File: src/rtl/spi_shifter.sv
// SPI bit-level shift engine: serialises one byte MSB first on o_MOSI while
// collecting the byte arriving on i_MISO, in any of the four CPOL/CPHA modes.
// Slave select belongs to the register block above and is not handled here.
module spi_shifter #(
    parameter int DIV_W = 5
) (
    input  logic             i_clk,
    input  logic             i_rst,
    input  logic             i_start,
    input  logic [7:0]       i_tx_data,
    input  logic             i_cpol,
    input  logic             i_cpha,
    input  logic [DIV_W-1:0] i_clk_div,
    output logic             o_busy,
    output logic             o_done,
    output logic [7:0]       o_rx_data,
    output logic             o_SCLK,
    output logic             o_MOSI,
    input  logic             i_MISO
);

    typedef enum logic {IDLE, SHIFT} state_t;

    state_t           state_q, state_d;
    logic [3:0]       edge_cnt_q, edge_cnt_d;
    logic [DIV_W-1:0] div_cnt_q, div_cnt_d;
    logic [DIV_W-1:0] div_q, div_d;
    logic             cpol_q, cpol_d;
    logic             cpha_q, cpha_d;
    logic [7:0]       tx_sr_q, tx_sr_d;
    logic [7:0]       rx_sr_q, rx_sr_d;
    logic [7:0]       rx_data_q, rx_data_d;
    logic             sclk_q, sclk_d;
    logic             mosi_q, mosi_d;
    logic             done_q, done_d;

    logic             leading;
    logic             sample;
    logic             last_edge;

    // Next-state logic: accept a request in IDLE, then walk 16 SCLK edges,
    // sampling on one edge type and shifting out on the other.
    always_comb begin
        state_d    = state_q;
        edge_cnt_d = edge_cnt_q;
        div_cnt_d  = div_cnt_q;
        div_d      = div_q;
        cpol_d     = cpol_q;
        cpha_d     = cpha_q;
        tx_sr_d    = tx_sr_q;
        rx_sr_d    = rx_sr_q;
        rx_data_d  = rx_data_q;
        sclk_d     = sclk_q;
        mosi_d     = mosi_q;
        done_d     = 1'b0;
        leading    = 1'b0;
        sample     = 1'b0;
        last_edge  = 1'b0;

        case (state_q)
            IDLE: begin
                // SCLK tracks the requested idle level while nothing is running.
                sclk_d = i_cpol;
                if (i_start) begin
                    state_d    = SHIFT;
                    cpol_d     = i_cpol;
                    cpha_d     = i_cpha;
                    div_d      = i_clk_div;
                    div_cnt_d  = '0;
                    edge_cnt_d = '0;
                    if (!i_cpha) begin
                        // CPHA=0: bit 7 must already be on the wire before the first edge.
                        mosi_d  = i_tx_data[7];
                        tx_sr_d = {i_tx_data[6:0], 1'b0};
                    end else begin
                        // CPHA=1: bit 7 goes out on the first (leading) edge.
                        tx_sr_d = i_tx_data;
                    end
                end
            end

            SHIFT: begin
                if (div_cnt_q == div_q) begin
                    div_cnt_d  = '0;
                    edge_cnt_d = edge_cnt_q + 4'd1;
                    sclk_d     = ~sclk_q;
                    // edge_cnt_q holds k-1, so even counts are leading edges.
                    leading    = ~edge_cnt_q[0];
                    sample     = leading ^ cpha_q;
                    last_edge  = (edge_cnt_q == 4'd15);

                    if (sample) begin
                        rx_sr_d = {rx_sr_q[6:0], i_MISO};
                    end else if (!last_edge) begin
                        mosi_d  = tx_sr_q[7];
                        tx_sr_d = {tx_sr_q[6:0], 1'b0};
                    end

                    if (last_edge) begin
                        // rx_sr_d already contains a bit sampled on this final edge.
                        state_d   = IDLE;
                        done_d    = 1'b1;
                        rx_data_d = rx_sr_d;
                        sclk_d    = cpol_q;
                    end
                end else begin
                    div_cnt_d = div_cnt_q + 1'b1;
                end
            end

            default: state_d = IDLE;
        endcase
    end

    // State register; reset aborts any transfer without a done pulse.
    always_ff @(posedge i_clk or posedge i_rst) begin
        if (i_rst) begin
            state_q    <= IDLE;
            edge_cnt_q <= '0;
            div_cnt_q  <= '0;
            div_q      <= '0;
            cpol_q     <= 1'b0;
            cpha_q     <= 1'b0;
            tx_sr_q    <= '0;
            rx_sr_q    <= '0;
            rx_data_q  <= '0;
            sclk_q     <= 1'b0;
            mosi_q     <= 1'b0;
            done_q     <= 1'b0;
        end else begin
            state_q    <= state_d;
            edge_cnt_q <= edge_cnt_d;
            div_cnt_q  <= div_cnt_d;
            div_q      <= div_d;
            cpol_q     <= cpol_d;
            cpha_q     <= cpha_d;
            tx_sr_q    <= tx_sr_d;
            rx_sr_q    <= rx_sr_d;
            rx_data_q  <= rx_data_d;
            sclk_q     <= sclk_d;
            mosi_q     <= mosi_d;
            done_q     <= done_d;
        end
    end

    assign o_busy    = (state_q == SHIFT);
    assign o_done    = done_q;
    assign o_rx_data = rx_data_q;
    assign o_SCLK    = sclk_q;
    assign o_MOSI    = mosi_q;

endmodule

File: config.mk
export PLATFORM = asap7
export DESIGN_NAME = spi_shifter
export DESIGN_NICKNAME = d
export VERILOG_FILES = /design/src/rtl/spi_shifter.sv
export SDC_FILE = /design/constraint.sdc
export NUM_CORES = 1
export LEC_CHECK = 0
export BUFFER_PORTS_ARGS = -buffer_cell BUFx2_ASAP7_75t_R
export CAP_MARGIN = 10
export CORE_MARGIN = 1.5
export CORE_UTILIZATION = 44
export CORNER = TC
export DETAILED_ROUTE_END_ITERATION = 12
export MAX_ROUTING_LAYER = M5
export SKIP_LAST_GASP = 1
export SLEW_MARGIN = 20
export SYNTH_ARGS = -nofsm -noshare
export SYNTH_HDL_FRONTEND = slang
export SYNTH_SLANG_ARGS = --single-unit
File: constraint.sdc
# times in ps, capacitances in fF
create_clock -name i_clk -period 365 [get_ports i_clk]
set_input_delay 18.25 -clock i_clk [delete_from_list [all_inputs] [get_ports i_clk]]
set_output_delay 18.25 -clock i_clk [all_outputs]
set_load 5 [all_outputs]
==> results of run 1 <==
==> cell usage in the layout, fill, tap and decap left out, drive strengths merged, types with 6 or more instances in the layout <==
cell type	instances
AOI211	10
DFFASRHQN	44
OA21	14
OA211	8
BUF	62
TIEHI	44
AND3	18
AO21	22
AOI21	16
INV	39
AND2	8
XOR2	6
NAND2	21
NOR2	6
==> registers in the layout (all words and copies together), names as in the netlist <==
register,flops
cpha_q,1
o_busy,1
o_SCLK,1
div_q,5
tx_sr_q,8
cpol_q,1
o_done,1
div_cnt_q,5
o_rx_data,8
o_MOSI,1
rx_sr_q,8
edge_cnt_q,4
==> cells by family after synthesis <==
group	Yosys count	share of synthesized area (%)
AO/OA/AOI/OAI	78	25.0
AND/OR/NAND/NOR	65	16.2
buffers and inverters	52	8.91
flip-flops	44	46.6
XOR/XNOR	7	3.17
other	1	0.122
==> layout make-up <==
type | count | area [µm²] | area share (%)
clock inverters | 2 | 0.160 | 0.373
multi-input cells | 150 | 15.9 | 37.0
clock buffers | 6 | 0.569 | 1.32
well taps | 64 | 1.87 | 4.34
flip-flops and latches | 44 | 16.7 | 38.8
tie cells | 44 | 1.92 | 4.48
repair buffers | 56 | 4.23 | 9.83
inverters | 37 | 1.66 | 3.87
==> synth_stat cells <==
| cell | count | area, µm² |
|---|---|---|
| AO21x2 | 1 | 0.102 |
| OA211x2 | 8 | 0.933 |
| INVx2 | 1 | 0.0583 |
| BUFx6f | 3 | 0.437 |
| OAI21x1 | 2 | 0.233 |
| XOR2x2 | 5 | 0.802 |
| DFFASRHQNx1 | 44 | 16.7 |
| OA21x2 | 14 | 1.43 |
| NAND3x1 | 1 | 0.160 |
| AND3x1 | 18 | 1.57 |
| AO22x1 | 1 | 0.131 |
| OAI22x1 | 1 | 0.146 |
| XNOR2x2 | 1 | 0.160 |
| AOI211x1 | 10 | 1.75 |
| BUFx4 | 1 | 0.102 |
| INVx1 | 35 | 1.53 |
| NAND2x1 | 21 | 1.84 |
| BUFx2 | 10 | 0.729 |
| XOR2x1 | 1 | 0.175 |
| AO21x1 | 21 | 1.84 |
| BUFx12f | 1 | 0.262 |
| OR3x1 | 5 | 0.437 |
| OR2x2 | 3 | 0.262 |
| OR4x1 | 2 | 0.204 |
| AO221x1 | 2 | 0.292 |
| OR5x1 | 1 | 0.117 |
| TIEHIx1 | 1 | 0.0437 |
| AO32x1 | 2 | 0.233 |
| INVx3 | 1 | 0.0729 |
| AOI21x1 | 16 | 1.87 |
| NOR2x1 | 6 | 0.525 |
| AND2x2 | 8 | 0.700 |
==> power by group <==
part           leakage [nW]  internal (W)  switching, W
clock                 0.827     0.0000279     0.0000471
combinational          21.3      0.000113     0.0000982
sequential             7.39      0.000182     0.0000392
==> metrics by stage <==
step	hold WS, ps	total power [W]
after floorplan	28.9	0.000405
after global placement	45.8	0.000434
after detailed placement	45.9	0.000435
after CTS	0.659	0.000511
after global routing	1.24	0.000531
final	4.29	0.000508
==> timing repair <==
action | 4_1_cts | 5_1_grt
setup buffers | 0 | 0
endpoints found under the hold margin | 9 | 4
hold buffers | 15 | 1
==> per-layer routing <==
metal  vias to the layer above  part of all wire, %  global-route usage [%]
M5                           0                  4.2                    1.89
M6                           0                    0                       -
M4                          25                  5.4                    1.38
M7                           -                    0                       -
M2                        1323                   44                    13.4
M1                         960                    -                       -
M3                          87                   46                    10.5
==> path summary, 6_finish.rpt <==
kind                              end  slack (ps)          from
setup / recovery           tx_sr_q[0]          28  div_cnt_q[3]
hold / removal                 o_busy           4       i_start
setup reg to reg           tx_sr_q[0]          28  div_cnt_q[3]
hold reg to reg            rx_sr_q[7]          55    rx_sr_q[7]
max in group asynchronous  tx_sr_q[0]         312         i_rst
min in group asynchronous      cpol_q          16         i_rst
==> worst max-delay path, delay by kind of cell, from the launching register on <==
family          cells  cell delay (ps)
compound gates      2              107
flops               1               81
simple gates        2               94
xor+xnor            1               34
==> flow_summary.toml, run 1 <==
[sta]
period_share_pct = 92.2
setup_viol_count_final = 0
final.setup.tns_ps = 0
final_max_slew_viol_count = 0
slew_headroom_pct = 58.0
fmax_mhz = 2970
worst_slack_ps = 28.4
grt_setup_unrepaired = "false"
hold_violations = 0
clock_skew_ps = 5.55
worst_pin_slew_ps = 134
period_needed_ps = 337

[placed_design]
place_congestion = 0.542
place_ws_ps = 36.6
numPlacedInstances = 379
post_dp_cell_area_um2 = 41.1
hpwl_um = 449
portBuffers = 30

[floorplan]
row_count = 32
ios = 31
die-area_um2 = 145
die_h_um = 12.0
dieWidth_um = 12.0
coreArea_um2 = 77.4
initial_core_util_pct = 46.3

[job]
cap_violations = 0

[routing]
vias = 2395
dr_wl_m4_um = 33
drc = 0
via_per_inst = 5.94
drt_iter0_markers = 51
dr.pass1.iters = 4
wl_m2_um = 272
routedWlPerCell_um = 1.52
routed_wl_um = 614
m3_length_um = 282
ant_nets = 0

[setup_path]
cp.required_ps = 405
worstSetupPathType = "flop to flop"
cp_cell_sequence = "XOR2x2 -> OR5x1 -> AO221x1 -> NAND2x1 -> OA21x2"
max_stage_delay_ps = 82
critPathSlowestCell = "AO221x1"
worstPathMaxFanout = 15
arrival_ps = 376
startpoint_type = "flop"
reg2regPathDepth = 5
critPathCaptureType = "flop"

[clock_tree]
cts_resized = 0
root_buffer = "BUFx2"
clk_latency_ps = 56
cts_sinks = 44
cts_tree = "built"
cts-buffers-inserted = 5
ctsLongestPathBuffers = 2
clkTransAtPathRegs_ps = 42
htree_levels = 2

[synthesis]
syn_area_um2 = 35.8
syn_area_per_cell_um2 = 0.145
netlist_instances = 247
seq_area_frac_synth_pct = 46.6
post_synth_num_cell_types = 32
yosysWarnings = 1
ys_ff_latch = 44

[status]
outcome = "complete, no violations"

[global_route]
grt_pass1_vias = 2315
track_usage_pct = 7.22
grt_start_max_net_pins = 45
grt.overflow.total = 0
grt_pass1_wl_um = 1090

[power_and_ir_drop]
p_per_area_mw_per_mm2 = 11800
leakagePower_nw = 29.5
ir_drop_uv = 3210

[cells_and_area]
diodes = 0
final_nets = 357
syn2layout_area_growth_pct = 20.0
final_area_um2 = 43.0
drive_above_1_share_pct = 31.3
fillers = 465
finish.utilization_pct = 55.5
instances_no_fill = 403

[min_path]
hold_depth = 4
hp-class = "input port to flop"
Power figures use the tool's default switching activity.
==> run 2, diff against run 1 <==
--- a/config.mk
+++ b/config.mk
@@ -7,11 +7,11 @@
 export LEC_CHECK = 0
 export BUFFER_PORTS_ARGS = -buffer_cell BUFx2_ASAP7_75t_R
 export CAP_MARGIN = 10
-export CORE_MARGIN = 1.5
 export CORE_UTILIZATION = 44
 export CORNER = TC
 export DETAILED_ROUTE_END_ITERATION = 12
 export MAX_ROUTING_LAYER = M5
+export PLACE_DENSITY = 0.77
 export SKIP_LAST_GASP = 1
 export SLEW_MARGIN = 20
 export SYNTH_ARGS = -nofsm -noshare
==> flow_summary.toml, run 2 (same netlist as run 1, synthesis figures left out) <==
[floorplan]
die_h_um = 11.0
die-area_um2 = 122
coreArea_um2 = 79.9
dieWidth_um = 11.0
ios = 31
row_count = 33
initial_core_util_pct = 44.9

[routing]
vias = 2396
m3_length_um = 298
routed_wl_um = 587
dr_wl_m4_um = 41
ant_nets = 0
drt_iter0_markers = 61
dr.pass1.iters = 4
routedWlPerCell_um = 1.47
via_per_inst = 5.99
wl_m2_um = 225
drc = 0

[sta]
final.setup.tns_ps = 0
fmax_mhz = 2960
final_max_slew_viol_count = 0
worst_pin_slew_ps = 192
period_needed_ps = 338
clock_skew_ps = 6.11
hold_violations = 0
setup_viol_count_final = 0
period_share_pct = 92.6
slew_headroom_pct = 39.9
grt_setup_unrepaired = "false"

[clock_tree]
ctsLongestPathBuffers = 2
cts-buffers-inserted = 5
cts_tree = "built"
clk_latency_ps = 55
clkTransAtPathRegs_ps = 38
htree_levels = 2
root_buffer = "BUFx2"
cts_resized = 0
cts_sinks = 44

[placed_design]
hpwl_um = 432
place_congestion = 0.579
portBuffers = 30
numPlacedInstances = 378
post_dp_cell_area_um2 = 40.9

[setup_path]
cp_cell_sequence = "XOR2x2 -> OR5x1 -> AO221x1 -> NAND2x1 -> OA21x2"
worstSetupPathType = "flop to flop"
critPathSlowestCell = "AO221x1"
cp.required_ps = 404
max_stage_delay_ps = 83
critPathCaptureType = "flop"
startpoint_type = "flop"
crit_buf_inv = 0
cpLargestDelayFamily = "compound AO/OA/AOI/OAI gates"
worstPathMaxFanout = 15
arrival_ps = 377

[cells_and_area]
syn2layout_area_growth_pct = 19.0
final_area_um2 = 42.6
finish.utilization_pct = 53.4
drive_above_1_share_pct = 30.5
final_common_cell = "BUFx2"
final_cell_mix = "51 x BUFx2, 44 x DFFASRHQNx1, 44 x TIEHIx1"
diodes = 0
instances_no_fill = 400
final_nets = 353

[power_and_ir_drop]
leakagePower_nw = 28.9
ir_drop_uv = 3080
totalPowerFinal_w = 0.000504
p_per_area_mw_per_mm2 = 11800

[status]
outcome = "complete, no violations"

[global_route]
grt.overflow.total = 0
grt_pass1_wl_um = 1000
track_usage_pct = 8.12
grt_start_max_net_pins = 45
grt_pass1_vias = 2231

[min_path]
hp-class = "input port to flop"

[job]
cap_violations = 0
-- run 2: changes by cell type in the layout (fill, tap and decap cells not counted), sizes merged --
cell / previous run / this run
BUF: 62 / 59
INV: 39 / 37
-- run 2: what timing repair did --
| item | CTS | global route |
|---|---|---|
| setup buffers | 0 | 0 |
| hold buffers | 15 | 0 |
| endpoints found under the hold margin | 9 | 0 |
-- run 2: tightest hold or removal path: stages --
cell	delay (ps)
BUFx2	15
BUFx2	19
AO221x1	26
-- run 2: worst paths after layout --
path                               from  depth (start not counted)      endpoint  slack [ps]
setup / recovery           div_cnt_q[1]                          5    tx_sr_q[0]          27
setup reg to reg           div_cnt_q[1]                          5    tx_sr_q[0]          27
min in group asynchronous         i_rst                          2      div_q[4]           5
hold / removal                   i_cpol                          3        o_SCLK           4
hold reg to reg            o_rx_data[2]                          1  o_rx_data[2]          56
max in group asynchronous         i_rst                          2        cpol_q         324
-- run 2: power by group --
group | switching (W) | internal (W)
combinational | 0.0000970 | 0.000111
sequential | 0.0000413 | 0.000182
clock | 0.0000442 | 0.0000282
-- run 2: area by class of cell --
type                       instances  area (µm²)
fill                             408        37.2
multi-input combinational        150        15.9
timing repair buffer              52        3.89
clock buffer                       7       0.642
inverter                          37        1.68
tap                               66        1.92
tie                               44        1.92
sequential                        44        16.7
-- run 2: per-layer routing --
layer / part of all wire [%] / vias to the layer above / global-route usage, %
M3: 51 / 120 / 12.5
M6: 0 / 0 / -
M7: 0 / - / -
M5: 3.7 / 0 / 2.15
M4: 7.0 / 31 / 1.77
M2: 38 / 1294 / 14.1
M1: - / 951 / -
-- run 2: through the flow --
stage	hold WS (ps)	worst slack, ps
floorplan	28.9	61.0
global placement	45.4	42.1
detailed placement	45.5	32.9
CTS	1.67	26.7
global route	0.380	15.5
finish	4.16	26.9
==> run 3, diff against run 2 <==
--- a/config.mk
+++ b/config.mk
@@ -6,12 +6,14 @@
 export NUM_CORES = 1
 export LEC_CHECK = 0
 export BUFFER_PORTS_ARGS = -buffer_cell BUFx2_ASAP7_75t_R
-export CAP_MARGIN = 10
+export CAP_MARGIN = 40
+export CELL_PAD_IN_SITES_DETAIL_PLACEMENT = 1
+export CELL_PAD_IN_SITES_GLOBAL_PLACEMENT = 1
 export CORE_UTILIZATION = 44
 export CORNER = TC
 export DETAILED_ROUTE_END_ITERATION = 12
 export MAX_ROUTING_LAYER = M5
-export PLACE_DENSITY = 0.77
+export PLACE_DENSITY = 0.88
 export SKIP_LAST_GASP = 1
 export SLEW_MARGIN = 20
 export SYNTH_ARGS = -nofsm -noshare
==> flow_summary.toml, run 3 (same netlist as run 1, synthesis figures left out) <==
[global_route]
grt_pass1_wl_um = 1120
grt.overflow.total = 0
grt_pass1_vias = 2422
track_usage_pct = 9.08
grt_start_max_net_pins = 45

[sta]
whs_ps = -2.00
setup_viol_count_final = 0
period_share_pct = 89.9
worst_pin_slew_ps = 131
clock_skew_ps = 5.85
fmax_mhz = 3050
final_max_slew_viol_count = 0
slew_headroom_pct = 59.0
hold_violations = 7
grt_setup_unrepaired = "false"
final.setup.tns_ps = 0
period_needed_ps = 328

[clock_tree]
cts-buffers-inserted = 5
root_buffer = "BUFx2"
ctsLongestPathBuffers = 2
cts_sinks = 44
clkTransAtPathRegs_ps = 41
htree_levels = 2
cts_hold_buffers = 16
postCtsSetupRepairBufs = 0
cts_tree = "built"
clk_latency_ps = 56
cts_resized = 0

[cells_and_area]
fillers = 563
diodes = 0
drive_above_1_share_pct = 31.1
finish.utilization_pct = 54.1
syn2layout_area_growth_pct = 20.6
final_cell_mix = "51 x BUFx2, 44 x DFFASRHQNx1, 44 x TIEHIx1"
final_nets = 356
final_common_cell = "BUFx2"

[placed_design]
hpwl_um = 485
place_congestion = 0.547
portBuffers = 30

[routing]
via_per_inst = 6.00
drc = 0
vias = 2425
routedWlPerCell_um = 1.62
dr.pass1.iters = 3
drt_iter0_markers = 35
ant_nets = 0
routed_wl_um = 653

[power_and_ir_drop]
p_per_area_mw_per_mm2 = 12100
ir_drop_uv = 2840
leakagePower_nw = 29.9

[setup_path]
arrival_ps = 369
cp_cell_sequence = "XOR2x1 -> OR5x1 -> BUFx3 -> OR3x1 -> NAND2x1 -> OA21x2"
timing.rr.end = "rx_sr_q[0]"
worstSetupPathType = "flop to flop"
cp.required_ps = 406
critPathCaptureType = "flop"
r2r-start = "div_cnt_q[0]"
reg2regPathDepth = 6
worstPathMaxFanout = 9
critPathSlowestCell = "DFFASRHQNx1"
startpoint_type = "flop"
reg2reg_slack_ps = 37
cp-endpoint = "rx_sr_q[0]"
max_stage_delay_ps = 85
crit_start = "div_cnt_q[0]"

[floorplan]
die-area_um2 = 122
coreArea_um2 = 79.9
die_h_um = 11.0
initial_core_util_pct = 44.9
row_count = 33
ios = 31
dieWidth_um = 11.0

[min_path]
hp-class = "input port to asynchronous set/reset pin"

[status]
outcome = "complete, but fails checks"
violations = "hold timing"

[job]
cap_violations = 0
## run 3: metrics by stage
stage	power (W)	hold WS (ps)	cell area (µm²)	worst slack (ps)	cells
detailed placement	0.000434	45.6	41.1	44.2	380
finish	0.000525	-2.00	43.2	36.9	404
global route	0.000545	1.32	43.2	26.9	404
floorplan	0.000405	28.9	37.7	61.0	290
global placement	0.000427	45.5	41.1	51.3	380
CTS	0.000525	0.856	43.2	39.3	404
## run 3: critical path, delay by kind of cell, from the launching register on
kind	cells	cell delay (ps)
AOI/OAI and AO/OA	1	24
and+or+nand+nor	3	139
buffers and inverters	1	30
xor gates and xnor gates	1	33
DFF	1	85
## run 3: routing by layer
layer  up-vias  global-route usage [%]  wire [µm]
M6           0                       -          0
M7           -                       -          0
M4          16                    1.94         38
M5           0                    1.33         10
M3          96                    15.0        343
M1         958                       -          -
M2        1355                    15.5        261
## run 3: worst min-delay path by stage
stage                 startpoint           end  cells after the start
floorplan                 i_cpol        cpol_q                      1
global placement    i_clk_div[2]      div_q[2]                      2
detailed placement  i_clk_div[2]      div_q[2]                      2
CTS                        i_rst  o_rx_data[0]                      3
global route               i_rst    rx_sr_q[1]                      3
finish                     i_rst    rx_sr_q[1]                      3
## run 3: where the power goes
group | switching, W | leakage [nW] | internal (W)
Combinational | 0.0000978 | 21.3 | 0.000110
Sequential | 0.0000436 | 7.39 | 0.000182
Clock | 0.0000455 | 1.19 | 0.0000460
## run 3: cell type report
type	instances	area, µm²	share of cell area, %
tie	44	1.92	4.46
timing repair buffer	55	4.14	9.59
sequential	44	16.7	38.6
multi-input combinational	150	15.9	36.8
clock buffer	8	0.948	2.19
inverter	37	1.66	3.85
tap	66	1.92	4.46
